## src/rtl/divider_pkg.sv

```systemverilog
// divider_pkg: shared state encoding, default widths and timing constants for the sequential divider
package divider_pkg;
  typedef enum logic [1:0] {IDLE, CALC, FIX, FINISH} state_t;
  localparam int DIVIDEND_W_DEF = 16;
  localparam int DIVISOR_W_DEF = 8;
  localparam int DIV_LATENCY = DIVIDEND_W_DEF + 2;
  localparam int CNT_W = $clog2(DIVIDEND_W_DEF + 1);
endpackage

```

## src/rtl/divider_step.sv

```systemverilog
// divider_step: one combinational restoring-division iteration on magnitudes
module divider_step
  import divider_pkg::*;
#(
  parameter int DIVISOR_W = DIVISOR_W_DEF
) (
  input  logic [DIVISOR_W:0]   rem_in,
  input  logic                 bit_in,
  input  logic [DIVISOR_W-1:0] dsr,
  output logic [DIVISOR_W:0]   rem_out,
  output logic                 q_bit
);
  logic [DIVISOR_W+1:0] shifted;
  logic [DIVISOR_W+1:0] diff;
  // shift the next dividend bit in, trial-subtract, keep the difference only when it stayed non-negative
  always_comb begin
    shifted = {rem_in, bit_in};
    diff = shifted - {2'b00, dsr};
    q_bit = ~diff[DIVISOR_W+1];
    rem_out = q_bit ? diff[DIVISOR_W:0] : shifted[DIVISOR_W:0];
  end
endmodule

```

## src/rtl/seq_divider.sv

```systemverilog
// seq_divider: iterative signed restoring divider, one quotient bit per clock; optional ABORT via DIVIDER_ABORT_EN
module seq_divider
  import divider_pkg::*;
#(
  parameter int DIVIDEND_W = DIVIDEND_W_DEF,
  parameter int DIVISOR_W = DIVISOR_W_DEF
) (
  input  logic                  CLK,
  input  logic                  RST,
  input  logic                  START,
`ifdef DIVIDER_ABORT_EN
  input  logic                  ABORT,
`endif
  input  logic [DIVIDEND_W-1:0] DIVIDEND,
  input  logic [DIVISOR_W-1:0]  DIVISOR,
  output logic                  BUSY,
  output logic                  DONE,
  output logic [DIVIDEND_W-1:0] QUOTIENT,
  output logic [DIVISOR_W-1:0]  REMAINDER,
  output logic                  OVERFLOW,
  output logic                  DIV_BY_ZERO
);
  localparam int CW = $clog2(DIVIDEND_W + 1);
  localparam logic [DIVIDEND_W-1:0] MOST_NEG = {1'b1, {(DIVIDEND_W-1){1'b0}}};
  state_t state;
  logic [CW-1:0] cnt;
  logic [DIVIDEND_W-1:0] dvd;
  logic [DIVISOR_W-1:0] dsr;
  logic [DIVISOR_W:0] rem;
  logic [DIVISOR_W:0] rem_next;
  logic q_bit;
  logic neg_q;
  logic neg_r;
  logic ovf_pend;
  logic dbz_pend;
  logic [DIVIDEND_W-1:0] q_res;
  logic [DIVISOR_W-1:0] r_res;
  logic abort;
`ifdef DIVIDER_ABORT_EN
  assign abort = ABORT;
`else
  assign abort = 1'b0;
`endif
  divider_step #(.DIVISOR_W(DIVISOR_W)) u_step (
    .rem_in (rem),
    .bit_in (dvd[DIVIDEND_W-1]),
    .dsr    (dsr),
    .rem_out(rem_next),
    .q_bit  (q_bit)
  );
  // control FSM plus datapath; dvd doubles as the quotient shift register while CALC runs
  always_ff @(posedge CLK or posedge RST) begin
    if (RST) begin
      state <= IDLE;
      cnt <= '0;
      dvd <= '0;
      dsr <= '0;
      rem <= '0;
      neg_q <= 1'b0;
      neg_r <= 1'b0;
      ovf_pend <= 1'b0;
      dbz_pend <= 1'b0;
      q_res <= '0;
      r_res <= '0;
      BUSY <= 1'b0;
      DONE <= 1'b0;
      QUOTIENT <= '0;
      REMAINDER <= '0;
      OVERFLOW <= 1'b0;
      DIV_BY_ZERO <= 1'b0;
    end else begin
      DONE <= 1'b0;
      case (state)
        IDLE: if (START) begin
          BUSY <= 1'b1;
          OVERFLOW <= 1'b0;
          DIV_BY_ZERO <= 1'b0;
          neg_q <= DIVIDEND[DIVIDEND_W-1] ^ DIVISOR[DIVISOR_W-1];
          neg_r <= DIVIDEND[DIVIDEND_W-1];
          ovf_pend <= (DIVIDEND == MOST_NEG) && (DIVISOR == '1);
          dbz_pend <= DIVISOR == '0;
          dvd <= DIVIDEND[DIVIDEND_W-1] ? -DIVIDEND : DIVIDEND;
          dsr <= DIVISOR[DIVISOR_W-1] ? -DIVISOR : DIVISOR;
          rem <= '0;
          cnt <= CW'(DIVIDEND_W);
          q_res <= '1;
          r_res <= '0;
          state <= (DIVISOR == '0) ? FINISH : CALC;
        end
        CALC: if (abort) begin
          state <= IDLE;
          BUSY <= 1'b0;
        end else begin
          rem <= rem_next;
          dvd <= {dvd[DIVIDEND_W-2:0], q_bit};
          cnt <= cnt - 1'b1;
          state <= (cnt == CW'(1)) ? FIX : CALC;
        end
        FIX: if (abort) begin
          state <= IDLE;
          BUSY <= 1'b0;
        end else begin
          q_res <= neg_q ? -dvd : dvd;
          r_res <= neg_r ? -rem[DIVISOR_W-1:0] : rem[DIVISOR_W-1:0];
          state <= FINISH;
        end
        FINISH: begin
          QUOTIENT <= q_res;
          REMAINDER <= r_res;
          OVERFLOW <= ovf_pend;
          DIV_BY_ZERO <= dbz_pend;
          DONE <= 1'b1;
          BUSY <= 1'b0;
          state <= IDLE;
        end
        default: state <= IDLE;
      endcase
    end
  end
endmodule
```

## config.mk

```make
export PLATFORM = ihp-sg13g2
export DESIGN_NAME = seq_divider
export DESIGN_NICKNAME = d
export VERILOG_FILES = /design/src/rtl/divider_pkg.sv /design/src/rtl/divider_step.sv /design/src/rtl/seq_divider.sv
export SDC_FILE = /design/constraint.sdc
export NUM_CORES = 1
export LEC_CHECK = 0
export BUFFER_PORTS_ARGS = -buffer_cell sg13g2_buf_2
export CAP_MARGIN = 5
export CORE_UTILIZATION = 40
export DETAILED_ROUTE_END_ITERATION = 16
export PLACE_DENSITY_LB_ADDON = 0.15
export SETUP_SLACK_MARGIN = 0.4
export SYNTH_ARGS = -nofsm -noshare
export SYNTH_HDL_FRONTEND = slang
export SYNTH_HIERARCHICAL = 1
export SYNTH_SLANG_ARGS = --single-unit
```

## constraint.sdc

```tcl
create_clock -name CLK -period 2.4 [get_ports CLK]
set_clock_uncertainty 0.1 [all_clocks]
set_input_delay 0.48 -clock CLK [delete_from_list [all_inputs] [get_ports CLK]]
set_output_delay 0.48 -clock CLK [all_outputs]
set_load 0.02 [all_outputs]
```

; After elaboration in Yosys (flattened, before gate mapping)
; Index checks and enable logic that the tools add are counted.
; Widths: inputs -> output; s select.
[word_totals]
register_bits = 96
input_bits = 27
output_inout_bits = 28
word_cells = 70
[classes]
add_sub_neg = 6
n_eq_ne = 7
mux = 25
bitwise = 3
reduce_logical = 12
[ops]
columns = cell, count
row1 = $mux 16, 4
row2 = $pmux 16 s2, 2
row3 = $neg 16->16, 2
row4 = $mux 8, 3
row5 = $mux 9, 2
row6 = $pmux 9 s2, 1
row7 = $eq 16x16->1 const B, 1
row8 = $neg 8->8, 2
row9 = $pmux 8 s2, 1
row10 = $pmux 5 s2, 1
row11 = $reduce_and 2->1, 5
row12 = $sub 10x8->10, 1
row13 = $eq 8x8->1 const B, 1
row14 = $logic_not 8->1, 1
row15 = $pmux 2 s4, 1
row16 = $mux 2, 3
row17 = $pmux 1 s2, 3
row18 = $reduce_bool 2->1, 3
row19 = $eq 5x1->1 const B, 1
row20 = $mux 5, 1
row21 = $sub 5x1->5 const B, 1
row22 = $eq 2x2->1 const B, 2
row23 = $mux 1, 3
row24 = $eq 2x1->1 const B, 1
row25 = other kinds (6), 7

; Logic depth before layout (Yosys ltp)
; Gate-level depths: netlist of the first run.
[logic_depth]
word_depth = 4
mapped_depth = 11
depth_no_buf = 10

; Modules after synthesis
; The synthesis of the first run kept the hierarchy.
[by_module_without_submodules]
columns = mod, n_inst, cells_per_inst, area_per_inst_um2, seq_area_each_um2
row1 = seq_divider, 1, 535, 9000.1, 4702.9
row2 = divider_step, 1, 78, 787.4, 0.0

; Worst setup path before layout of the first run
; Ideal clock, no wire load.
[synth_path]
path_kind = flip-flop to flip-flop
startpoint = register rem[1]
endpoint = register rem[0]
setup_ns = 0.119
arrival_time_ns = 1.448
t_required_ns = 2.181
path_slack_ns = 0.734
stages_incl_launch_ff = 12
path_buffers = 1
period_less_slack_ns = 1.666
path_cell_list = dfrbpq_1 > inv_1 > a221oi_1 > a22oi_1 > or4_1 > and2_1 > a221oi_1 > buf_4 > nand2_1 > xnor2_1 > a22oi_1 > inv_1
[synth_via]
elab_chain_cells = 3
[synth_lines]
columns = item, line
row1 = from (decl), seq_divider.sv:29  ; logic [DIVISOR_W:0] rem;
row2 = from (signal assigned), seq_divider.sv:94  ; rem <= rem_next;
row3 = $sub 10x8->10, divider_step.sv:18  ; diff = shifted - {2'b00, dsr};
row4 = $mux 9, divider_step.sv:20  ; rem_out = q_bit ? diff[DIVISOR_W:0] : shifted[DIVISOR_W:0];
row5 = via rem_next[0], seq_divider.sv:30  ; logic [DIVISOR_W:0] rem_next;
row6 = $pmux 9 s2, seq_divider.sv:73  ; case (state)
; The timed path passes the listed nets, and every way through them passes these cells.
; A chain may end at the register's enable or synchronous reset.

; Worst setup path in the final report of the first run
[layout_path]
startpoint = register rem[0]
endpoint = register rem[0]
; The elaborated chain is that of the path after synthesis.

==> flow_metrics.env, run 1 <==
export IMPL_rsz0062_at_grt="false"
export IMPL_vias_per_cell=6.39
export IMPL_synth_distinct_cells=36
export IMPL_drtIter0Drc=219
export IMPL_crit_type="reg -> reg"
export IMPL_h_tree_depth=4
export IMPL_regToRegStartpoint="rem[0]$_DFFE_PP0P_"
export IMPL_critical_path_required_ns=2.48
export IMPL_yosys_warnings=4
export IMPL_combinationalPowerShare_pct=30.1
export IMPL_synth_simple_area_share_pct=22.7
export IMPL_grt_overflow_total=0
export IMPL_final_cell_mix="95 x dfrbpq_1, 57 x buf_2, 55 x o21ai_1, 52 x nand2_1, 52 x buf_1"
export IMPL_critPathSlowestCell="dfrbpq_1"
export IMPL_yosys_mux_area_fraction_pct=4.45
export IMPL_worst_setup_path_start_kind="register"
export IMPL_seqPwrFrac_pct=49.7
export IMPL_max_slew_margin_rel_pct=85.6
export IMPL_port_buffers=54
export IMPL_firstDrtPassIters=4
export IMPL_dieArea_um2=36600
export IMPL_p_switching_mw=2.08
export IMPL_clk_path_buf_depth=2
export IMPL_setup_worst_path_end_class="register"
export IMPL_n_fill_cell=1461
export IMPL_setup_violations=0
export IMPL_min_from="r_res[4]$_DFFE_PP0P_"
export IMPL_grt_usage_pct=6.60
export IMPL_min_period_ns=1.80
export IMPL_route_detailed_drc=0
export IMPL_min_to="r_res[4]$_DFFE_PP0P_"
export IMPL_taps=0
export IMPL_reg2reg_to="rem[0]$_DFFE_PP0P_"
export IMPL_cap_viol_max_count=0
export IMPL_drv_slew=0
export IMPL_ys_ff_latch=96
export IMPL_num_rows=41
export IMPL_arrival_ns=1.88
export IMPL_tritoncts="built"
export IMPL_dr_total_vias=4406
export IMPL_fmax_mhz=555
export IMPL_grt_max_degree=17
export IMPL_die_w_um=191
export IMPL_syn_inst=613
export IMPL_synth_fp_nets=640
export IMPL_start_util_pct=40.5
export IMPL_tightestPinTransition_ns=0.360
export IMPL_fp_coreArea_um2=24200
export IMPL_p_sw_share_pct=28.8
export IMPL_finalCritPeriodShare_pct=75.1
export IMPL_crit_fanout=8
export IMPL_routed_wl_um=17400
export IMPL_final_common_cell="dfrbpq_1"
export IMPL_cp_cell_sequence="inv_1 -> o21ai_1 -> a22oi_1 -> or4_1 -> and2_1 -> a221oi_1 -> buf_4 -> nand2_1 -> xnor2_1 -> a22oi_1 -> inv_1"
export IMPL_clkPwrFrac_pct=20.2
export IMPL_synthXorXnorAreaFrac_pct=5.64
export IMPL_regArea_um2=4700
export IMPL_reg2regPathDepth=11
export IMPL_setup_tns_ns=0
export IMPL_failed_checks="max-fanout violations"
export IMPL_place_ws_ns=0.477
export IMPL_cts_hold_buf=0
export IMPL_status="finished, violations left"
export IMPL_numCtsBuffers=17
export IMPL_grt_pass1_wl_um=28200
export IMPL_antenna_found_initial=0
export IMPL_rrSetupSlack_ns=0.60
export IMPL_io_pins=55
export IMPL_synth_compound_area_share_pct=12.5
export IMPL_drv_fanout=1
export IMPL_wl_metal3_um=8760
export IMPL_finalHoldViolations=0
export IMPL_p_int_mw=5.13
export IMPL_maxUsedRoutingLayer="Metal4"
export IMPL_hold_class="reg -> reg"
export IMPL_p_per_area_nw_per_um2=653
export IMPL_multi_input_area_um2=4430
export IMPL_wire_per_inst_um=25.2
export IMPL_utilization_pct=45.6
export IMPL_synth_area_um2=9790
export IMPL_final_antenna_net_count=0
export IMPL_yosysSeqAreaShare_pct=48.1
export IMPL_fp_dieH_um=191
export IMPL_wl_metal4_um=184
export IMPL_path_clk_slew_ns=0.03
export IMPL_worstHoldPathCells=2
export IMPL_cts_sinks=96
export IMPL_diodes=0
export IMPL_syn_to_final_growth_pct=12.7
export IMPL_drive_above_1_share_pct=12.5
export IMPL_dp_final_hpwl_um=13700
export IMPL_fin_nets=718
export IMPL_cts_root_buf="buf_8"
export IMPL_ir_drop_v=0.0174
export IMPL_clk_latency_ns=0.30
export IMPL_grt_pass1_vias=4542
export IMPL_syn_avg_cell_area_um2=16.0
export IMPL_setup_ws_ns=0.599
export IMPL_synth_comb_area_leader="simple AND/OR/NAND/NOR gates"
export IMPL_leakagePower_nw=878
export IMPL_critPathMaxStageDelay_ns=0.24
export IMPL_gp_congestion=0.499
export IMPL_drt_metal2_wl_um=8450
## cell families after synthesis
kind of cell    Yosys count
buf+inv                  95
xor+xnor                 38
compound gates          122
simple gates            238
mux                      24
flops                    96
## layout make-up
class                   instances  share of cell area, %
clock buffers                  17                   6.79
flip-flops and latches         96                   42.6
multi-input cells             422                   40.2
inverters                      44                   2.19
repair buffers                110                   8.24
## metal layers
layer	vias to the layer above	GRT usage, %
Metal3	51	11.9
Metal4	0	0
Metal5	-	0
Metal2	1996	14.7
Metal1	2359	-
## worst max path at each step
stage                                    from                 end
after CTS                 dvd[15]$_DFFE_PP0P_  rem[5]$_DFFE_PP0P_
after global placement    dvd[15]$_DFFE_PP0P_  rem[0]$_DFFE_PP0P_
after global routing       rem[1]$_DFFE_PP0P_  rem[5]$_DFFE_PP0P_
final                      rem[0]$_DFFE_PP0P_  rem[0]$_DFFE_PP0P_
after floorplan            rem[1]$_DFFE_PP0P_  rem[0]$_DFFE_PP0P_
after detailed placement  dvd[15]$_DFFE_PP0P_  rem[5]$_DFFE_PP0P_
## cells in the mapped netlist
cell | count | area [um2]
a21o_1 | 6 | 76.2
a21oi_1 | 23 | 209
a221oi_1 | 7 | 102
a22oi_1 | 31 | 336
and2_1 | 5 | 45.4
and2_2 | 1 | 10.9
and3_1 | 9 | 114
and3_2 | 1 | 12.7
and4_1 | 1 | 14.5
buf_1 | 45 | 327
buf_2 | 3 | 27.2
buf_4 | 1 | 14.5
buf_8 | 2 | 47.2
dfrbpq_1 | 96 | 4700
inv_1 | 44 | 240
mux2_1 | 24 | 435
nand2_1 | 52 | 377
nand2_2 | 1 | 10.9
nand2b_1 | 12 | 109
nand3_1 | 16 | 145
nand3b_1 | 3 | 38.1
nand4_1 | 17 | 185
nor2_1 | 37 | 269
nor2b_1 | 11 | 99.8
nor2b_2 | 1 | 12.7
nor3_1 | 31 | 281
nor4_1 | 16 | 174
nor4_2 | 3 | 65.3
o21ai_1 | 55 | 499
or2_1 | 8 | 72.6
or2_2 | 1 | 10.9
or3_1 | 2 | 25.4
or4_1 | 9 | 131
or4_2 | 1 | 16.3
xnor2_1 | 24 | 348
xor2_1 | 14 | 203
## power groups by stage
stage	clock network (mW)	logic, mW	registers [mW]
6_report	1.46	2.17	3.58
5_1_grt	1.54	2.44	3.67
4_1_cts	1.48	2.14	3.59
3_5_place_dp	0	2.13	3.61
3_3_place_gp	0	2.12	3.59
2_1_floorplan	0	1.68	3.49
## flip-flops by register name, indices dropped and copies added (netlist names), 2 cells and up
signal     flops
q_res         16
r_res          8
QUOTIENT      16
dvd           16
cnt            5
dsr            8
state          2
rem            9
REMAINDER      8
## through the flow
step / instances / total power [mW] / cell area (um2) / hold slack, ns
global route: 689 / 7.65 / 11000 / 0.196
floorplan: 613 / 5.16 / 9790 / 0.162
finish: 689 / 7.21 / 11000 / 0.180
global placement: 669 / 5.71 / 10300 / 0.174
detailed placement: 669 / 5.74 / 10300 / 0.176
CTS: 686 / 7.21 / 11000 / 0.184
## repair_timing
action | 4_1_cts | 5_1_grt
setup buffers | 0 | 3
resized for setup | 0 | 3
endpoints found under the setup margin | 0 | 8
## critical path, delay by kind of cell, from the launching register on
kind                      cells  cell delay, ns
AOI/OAI and AO/OA             4            0.58
and+or+nand+nor               3            0.38
DFF                           1            0.24
xor gates and xnor gates      1            0.10
buffers and inverters         3            0.29
Power figures use the tool's default switching activity.
==> inputs of run 2 (changes only) <==
clock period = 1.9 ns   (was 2.4 ns; I/O delays follow)
==> run 2 against run 1 <==
Against the previous run: the run still ends with max-fanout violations unresolved; first-iteration DRC count fell by 18%; combinational power is 39% higher; die area unchanged.
==> flow_metrics.env, run 2 (synthesis results as in run 1) <==
export IMPL_cap_viol_max_count=0
export IMPL_syn_to_final_growth_pct=16.7
export IMPL_combinationalPowerShare_pct=32.0
export IMPL_final_cell_mix="93 x buf_1, 91 x dfrbpq_1, 60 x buf_2, 55 x o21ai_1, 47 x nand2_1"
export IMPL_tightestPinTransition_ns=0.276
export IMPL_fp_dieH_um=191
export IMPL_diodes=0
export IMPL_drv_fanout=1
export IMPL_grt_usage_pct=6.78
export IMPL_grt_max_degree=17
export IMPL_seqPwrFrac_pct=47.4
export IMPL_metal2_usage_pct=15.0
export IMPL_clk_latency_ns=0.30
export IMPL_drtIter0Drc=179
export IMPL_final_common_cell="buf_1"
export IMPL_ir_drop_v=0.0121
export IMPL_finalHoldViolations=0
export IMPL_p_sw_share_pct=29.1
export IMPL_dr_total_vias=4520
export IMPL_setup_worst_path_end_class="register"
export IMPL_grtUsagemetal3_pct=12.2
export IMPL_worst_setup_path_start_kind="register"
export IMPL_vias_per_cell=6.16
export IMPL_route_detailed_drc=0
export IMPL_taps=0
export IMPL_critical_path_required_ns=1.98
export IMPL_placed_area_um2=10400
export IMPL_antenna_found_initial=0
export IMPL_start_util_pct=40.5
export IMPL_fp_coreArea_um2=24200
export IMPL_port_buffers=54
export IMPL_routed_wl_um=18200
export IMPL_final_antenna_net_count=0
export IMPL_p_int_mw=6.69
export IMPL_max_slew_margin_rel_pct=89.0
export IMPL_finalCritPeriodShare_pct=90.3
export IMPL_leakagePower_nw=859
export IMPL_cts_sinks=96
export IMPL_crit_type="reg -> reg"
export IMPL_arrival_ns=1.80
export IMPL_min_period_ns=1.72
export IMPL_drive_above_1_share_pct=14.2
export IMPL_n_fill_cell=1457
export IMPL_clk_path_buf_depth=2
export IMPL_fin_area_um2=11400
export IMPL_busiest_layer="Metal2"
export IMPL_setup_tns_ns=0
export IMPL_setup_violations=0
export IMPL_fin_nets=748
export IMPL_num_rows=41
export IMPL_grt_overflow_total=0
export IMPL_io_pins=55
export IMPL_rsz0062_at_grt="true"
export IMPL_crit_fanout=8
export IMPL_h_tree_depth=4
export IMPL_metal4_usage_pct=0.122
export IMPL_hold_class="reg -> reg"
export IMPL_drv_slew=0
export IMPL_firstDrtPassIters=4
export IMPL_regArea_um2=4710
export IMPL_path_clk_slew_ns=0.03
export IMPL_failed_checks="max-fanout violations"
export IMPL_dieArea_um2=36600
export IMPL_cts_root_buf="buf_8"
export IMPL_fmax_mhz=583
export IMPL_dp_final_hpwl_um=14100
export IMPL_gp_congestion=0.498
export IMPL_die_w_um=191
export IMPL_tritoncts="built"
export IMPL_grt_pass1_vias=4755
export IMPL_clkPwrFrac_pct=20.7
export IMPL_grt_pass1_wl_um=28900
export IMPL_p_switching_mw=2.75
export IMPL_multi_input_area_um2=4470
export IMPL_wire_per_inst_um=24.7
export IMPL_status="finished, violations left"
export IMPL_numCtsBuffers=17
export IMPL_reg_top3="QUOTIENT x16, dvd x16, q_res x16"
export IMPL_p_per_area_nw_per_um2=827
==> run 2: worst max-delay path, cell delays in order, from the launching register on <==
cell and delay, ns:
dfrbpq_2 0.18, nor2b_2 0.13, a221oi_1 0.11, buf_1 0.10, a221oi_1 0.18, nand2b_1 0.13
a21oi_2 0.04, a221oi_1 0.18, buf_4 0.17, nand2_2 0.05, xnor2_1 0.10, a22oi_1 0.09
inv_1 0.04
==> run 2: what timing repair did <==
item,in CTS,in global routing
setup buffers,12,7
hold endpoints to repair,0,0
gates resized for setup,8,8
setup endpoints to repair,10,20
hold buffers,0,0
pin swaps,8,8
==> run 2: power by group through the flow <==
stage          sequential [mW]  combinational (mW)  clock (mW)
3_5_place_dp              4.54                2.80           0
4_1_cts                   4.50                2.94        1.99
5_1_grt                   4.59                3.38        2.05
3_3_place_gp              4.52                2.75           0
6_report                  4.48                3.02        1.95
2_1_floorplan             4.41                2.12           0
==> run 2: area by class of cell <==
type,count,share of cell area (%)
Sequential cell,96,41.2
Multi-Input combinational cell,422,39.1
Timing Repair Buffer,140,9.97
Clock buffer,32,7.51
Inverter,44,2.16
==> run 2: path summary, 6_finish.rpt <==
kind	startpoint	depth (start not counted)	slack (ns)	to
worst max-delay path	dsr[0]$_DFFE_PP0P_	12	0.18	rem[4]$_DFFE_PP0P_
worst max register to register	dsr[0]$_DFFE_PP0P_	12	0.18	rem[4]$_DFFE_PP0P_
min in group asynchronous	RST	2	0.23	dvd[10]$_DFFE_PP0P_
worst min-delay path	r_res[6]$_DFFE_PP0P_	2	0.18	r_res[6]$_DFFE_PP0P_
max in group asynchronous	RST	4	0.98	dvd[12]$_DFFE_PP0P_
worst min register to register	r_res[6]$_DFFE_PP0P_	2	0.18	r_res[6]$_DFFE_PP0P_
==> run 2: metal layers <==
layer	routed length, um	part of all wire [%]	up-vias
Metal5	0	0	-
Metal1	-	-	2442
Metal3	9100	50	49
Metal4	251	1.4	0
Metal2	8800	48	2029
==> run 2: metrics by stage <==
step | power, mW | hold slack [ns] | std cells | utilization, % | worst slack, ns
finish | 9.45 | 0.180 | 734 | 47.2 | 0.183
global route | 10.0 | 0.197 | 734 | 47.2 | 0.0659
detailed placement | 7.34 | 0.177 | 683 | 42.9 | 0.0852
floorplan | 6.53 | 0.162 | 613 | - | 0.292
global placement | 7.27 | 0.174 | 683 | 42.9 | 0.176
CTS | 9.43 | 0.186 | 727 | 46.9 | 0.213
==> inputs of run 3 (changes only) <==
clock period = 2.2 ns   (was 1.9 ns; I/O delays follow)
==> run 3 against run 2 <==
Against the previous run: the run still ends with max-fanout violations unresolved; maximum frequency shrank 1.0%; worst hold slack lost 0.0018 ns; combinational power shrank 20%; flip-flop and latch count is the same; critical path depth shrank 1.
==> flow_metrics.env, run 3 (synthesis results as in run 1) <==
export IMPL_drive_above_1_share_pct=13.6
export IMPL_finalCritPeriodShare_pct=78.8
export IMPL_reg_top3="QUOTIENT x16, dvd x16, q_res x16"
export IMPL_dr_total_vias=4454
export IMPL_failed_checks="max-fanout violations"
export IMPL_min_from="QUOTIENT[2]$_DFFE_PP0P_"
export IMPL_clk_path_buf_depth=2
export IMPL_num_rows=41
export IMPL_setup_worst_path_end_class="register"
export IMPL_wire_per_inst_um=25.5
export IMPL_critical_path_required_ns=2.28
export IMPL_ir_drop_v=0.0121
export IMPL_dieArea_um2=36600
export IMPL_rsz0062_at_grt="false"
export IMPL_p_per_area_nw_per_um2=711
export IMPL_die_w_um=191
export IMPL_arrival_ns=1.81
export IMPL_fp_coreArea_um2=24200
export IMPL_drtIter0Drc=218
export IMPL_setup_ws_ns=0.465
export IMPL_grt_usage_pct=6.79
export IMPL_rrSetupSlack_ns=0.47
export IMPL_drv_slew=0
export IMPL_port_buffers=54
export IMPL_crit_fanout=8
export IMPL_taps=0
export IMPL_fp_dieH_um=191
export IMPL_critPathMaxStageDelay_ns=0.22
export IMPL_crit_buf_inv=2
export IMPL_cts_root_buf="buf_8"
export IMPL_path_clk_slew_ns=0.03
export IMPL_grt_pass1_wl_um=28700
export IMPL_worstHoldPathCells=2
export IMPL_final_antenna_net_count=0
export IMPL_vias_per_cell=6.37
export IMPL_place_ws_ns=0.262
export IMPL_reg2regPathDepth=11
export IMPL_setup_violations=0
export IMPL_cts_sinks=96
export IMPL_antenna_found_initial=0
export IMPL_status="finished, violations left"
export IMPL_gp_congestion=0.498
export IMPL_crit_type="reg -> reg"
export IMPL_fin_nets=728
export IMPL_leakagePower_nw=875
export IMPL_numCtsBuffers=17
export IMPL_route_detailed_drc=0
export IMPL_min_period_ns=1.73
export IMPL_worst_setup_path_start_kind="register"
export IMPL_drt_metal2_wl_um=8710
export IMPL_grt_overflow_total=0
export IMPL_clk_latency_ns=0.30
export IMPL_start_util_pct=40.5
export IMPL_critPathSlowestCell="or4_1"
export IMPL_syn_to_final_growth_pct=13.7
export IMPL_finalHoldViolations=0
export IMPL_maxUsedRoutingLayer="Metal4"
export IMPL_wl_metal4_um=188
export IMPL_io_pins=55
export IMPL_tritoncts="built"
export IMPL_h_tree_depth=4
export IMPL_max_slew_margin_rel_pct=86.9
export IMPL_diodes=0
export IMPL_grt_pass1_vias=4544
export IMPL_drv_fanout=1
export IMPL_wl_metal3_um=8930
export IMPL_fin_cells=699
export IMPL_place_inst=671
export IMPL_cap_viol_max_count=0
export IMPL_fin_area_um2=11100
export IMPL_routed_wl_um=17800
export IMPL_hold_class="reg -> reg"
export IMPL_min_to="QUOTIENT[2]$_DFFE_PP0P_"
export IMPL_setup_tns_ns=0
export IMPL_reg2reg_to="rem[0]$_DFFE_PP0P_"
export IMPL_dp_final_hpwl_um=14000
export IMPL_tightestPinTransition_ns=0.329
export IMPL_utilization_pct=46.0
export IMPL_placed_area_um2=10300
export IMPL_final_common_cell="dfrbpq_1"
export IMPL_fmax_mhz=577
export IMPL_regToRegStartpoint="dsr[0]$_DFFE_PP0P_"
export IMPL_grt_max_degree=17
export IMPL_cp_top_family="compound AO/OA/AOI/OAI gates"
export IMPL_cp_cell_sequence="nor2b_2 -> a221oi_1 -> a22oi_1 -> or4_1 -> and2_1 -> a221oi_1 -> buf_4 -> nand2_1 -> xnor2_1 -> a22oi_1 -> inv_1"
export IMPL_final_cell_mix="89 x dfrbpq_1, 61 x buf_1, 58 x buf_2, 55 x o21ai_1, 51 x nand2_1"
export IMPL_firstDrtPassIters=4
==> run 3: cell count changes in the layout (fill, tap and decap cells not counted), moves of 2 or more <==
cell / delta
nand2_1: +4
nor2b_2: -2
nand2_2: -4
buf_1: -32
dfrbpq_1: -2
nor2b_1: +2
buf_2: -2
dfrbpq_2: +2
==> run 3: per-stage QoR <==
stage	total power, mW	hold slack (ns)
global route	8.44	0.197
finish	7.91	0.178
CTS	7.89	0.183
detailed placement	6.27	0.175
floorplan	5.63	0.162
global placement	6.22	0.174
==> run 3: how the worst max path moves through the flow <==
stage / startpoint / end / slack [ns] / cells after the start
2_1_floorplan: rem[1]$_DFFE_PP0P_ / rem[0]$_DFFE_PP0P_ / 0.53 / 11
3_3_place_gp: dvd[15]$_DFFE_PP0P_ / rem[0]$_DFFE_PP0P_ / 0.32 / 11
3_5_place_dp: dvd[15]$_DFFE_PP0P_ / rem[6]$_DFFE_PP0P_ / 0.26 / 11
4_1_cts: dvd[15]$_DFFE_PP0P_ / rem[6]$_DFFE_PP0P_ / 0.43 / 11
5_1_grt: dsr[0]$_DFFE_PP0P_ / rem[0]$_DFFE_PP0P_ / 0.37 / 11
6_report: dsr[0]$_DFFE_PP0P_ / rem[0]$_DFFE_PP0P_ / 0.47 / 11
==> run 3: metal layers <==
metal,global-route usage [%],up-vias
Metal5,0,-
Metal4,0,0
Metal3,12.3,57
Metal2,15.1,2016
Metal1,-,2381
==> run 3: power breakdown <==
group          total (mW)  switching (mW)  internal, mW
clock                1.59           0.501          1.09
combinational        2.41            1.30          1.11
sequential           3.91           0.473          3.44
total                7.91            2.27          5.64
==> run 3: tightest hold or removal path, delay by kind of cell (launching register included) <==
kind / cells / cell delay (ns)
and+or+nand+nor: 1 / 0.03
DFF: 1 / 0.17
AOI/OAI and AO/OA: 1 / 0.04
==> run 3: what timing repair did <==
item | CTS | global route
resized for setup | 1 | 10
cloned | 0 | 0
setup buffers | 1 | 10
hold buffers | 0 | 0
setup endpoints to repair | 8 | 8
pin swaps | 1 | 5
==> run 3: layout make-up <==
| class | instances | area [um2] |
|---|---|---|
| clock buffers | 17 | 749 |
| inverters | 44 | 241 |
| flip-flops and latches | 96 | 4720 |
| fillers | 1461 | 13000 |
| repair buffers | 120 | 983 |
| multi-input cells | 422 | 4440 |
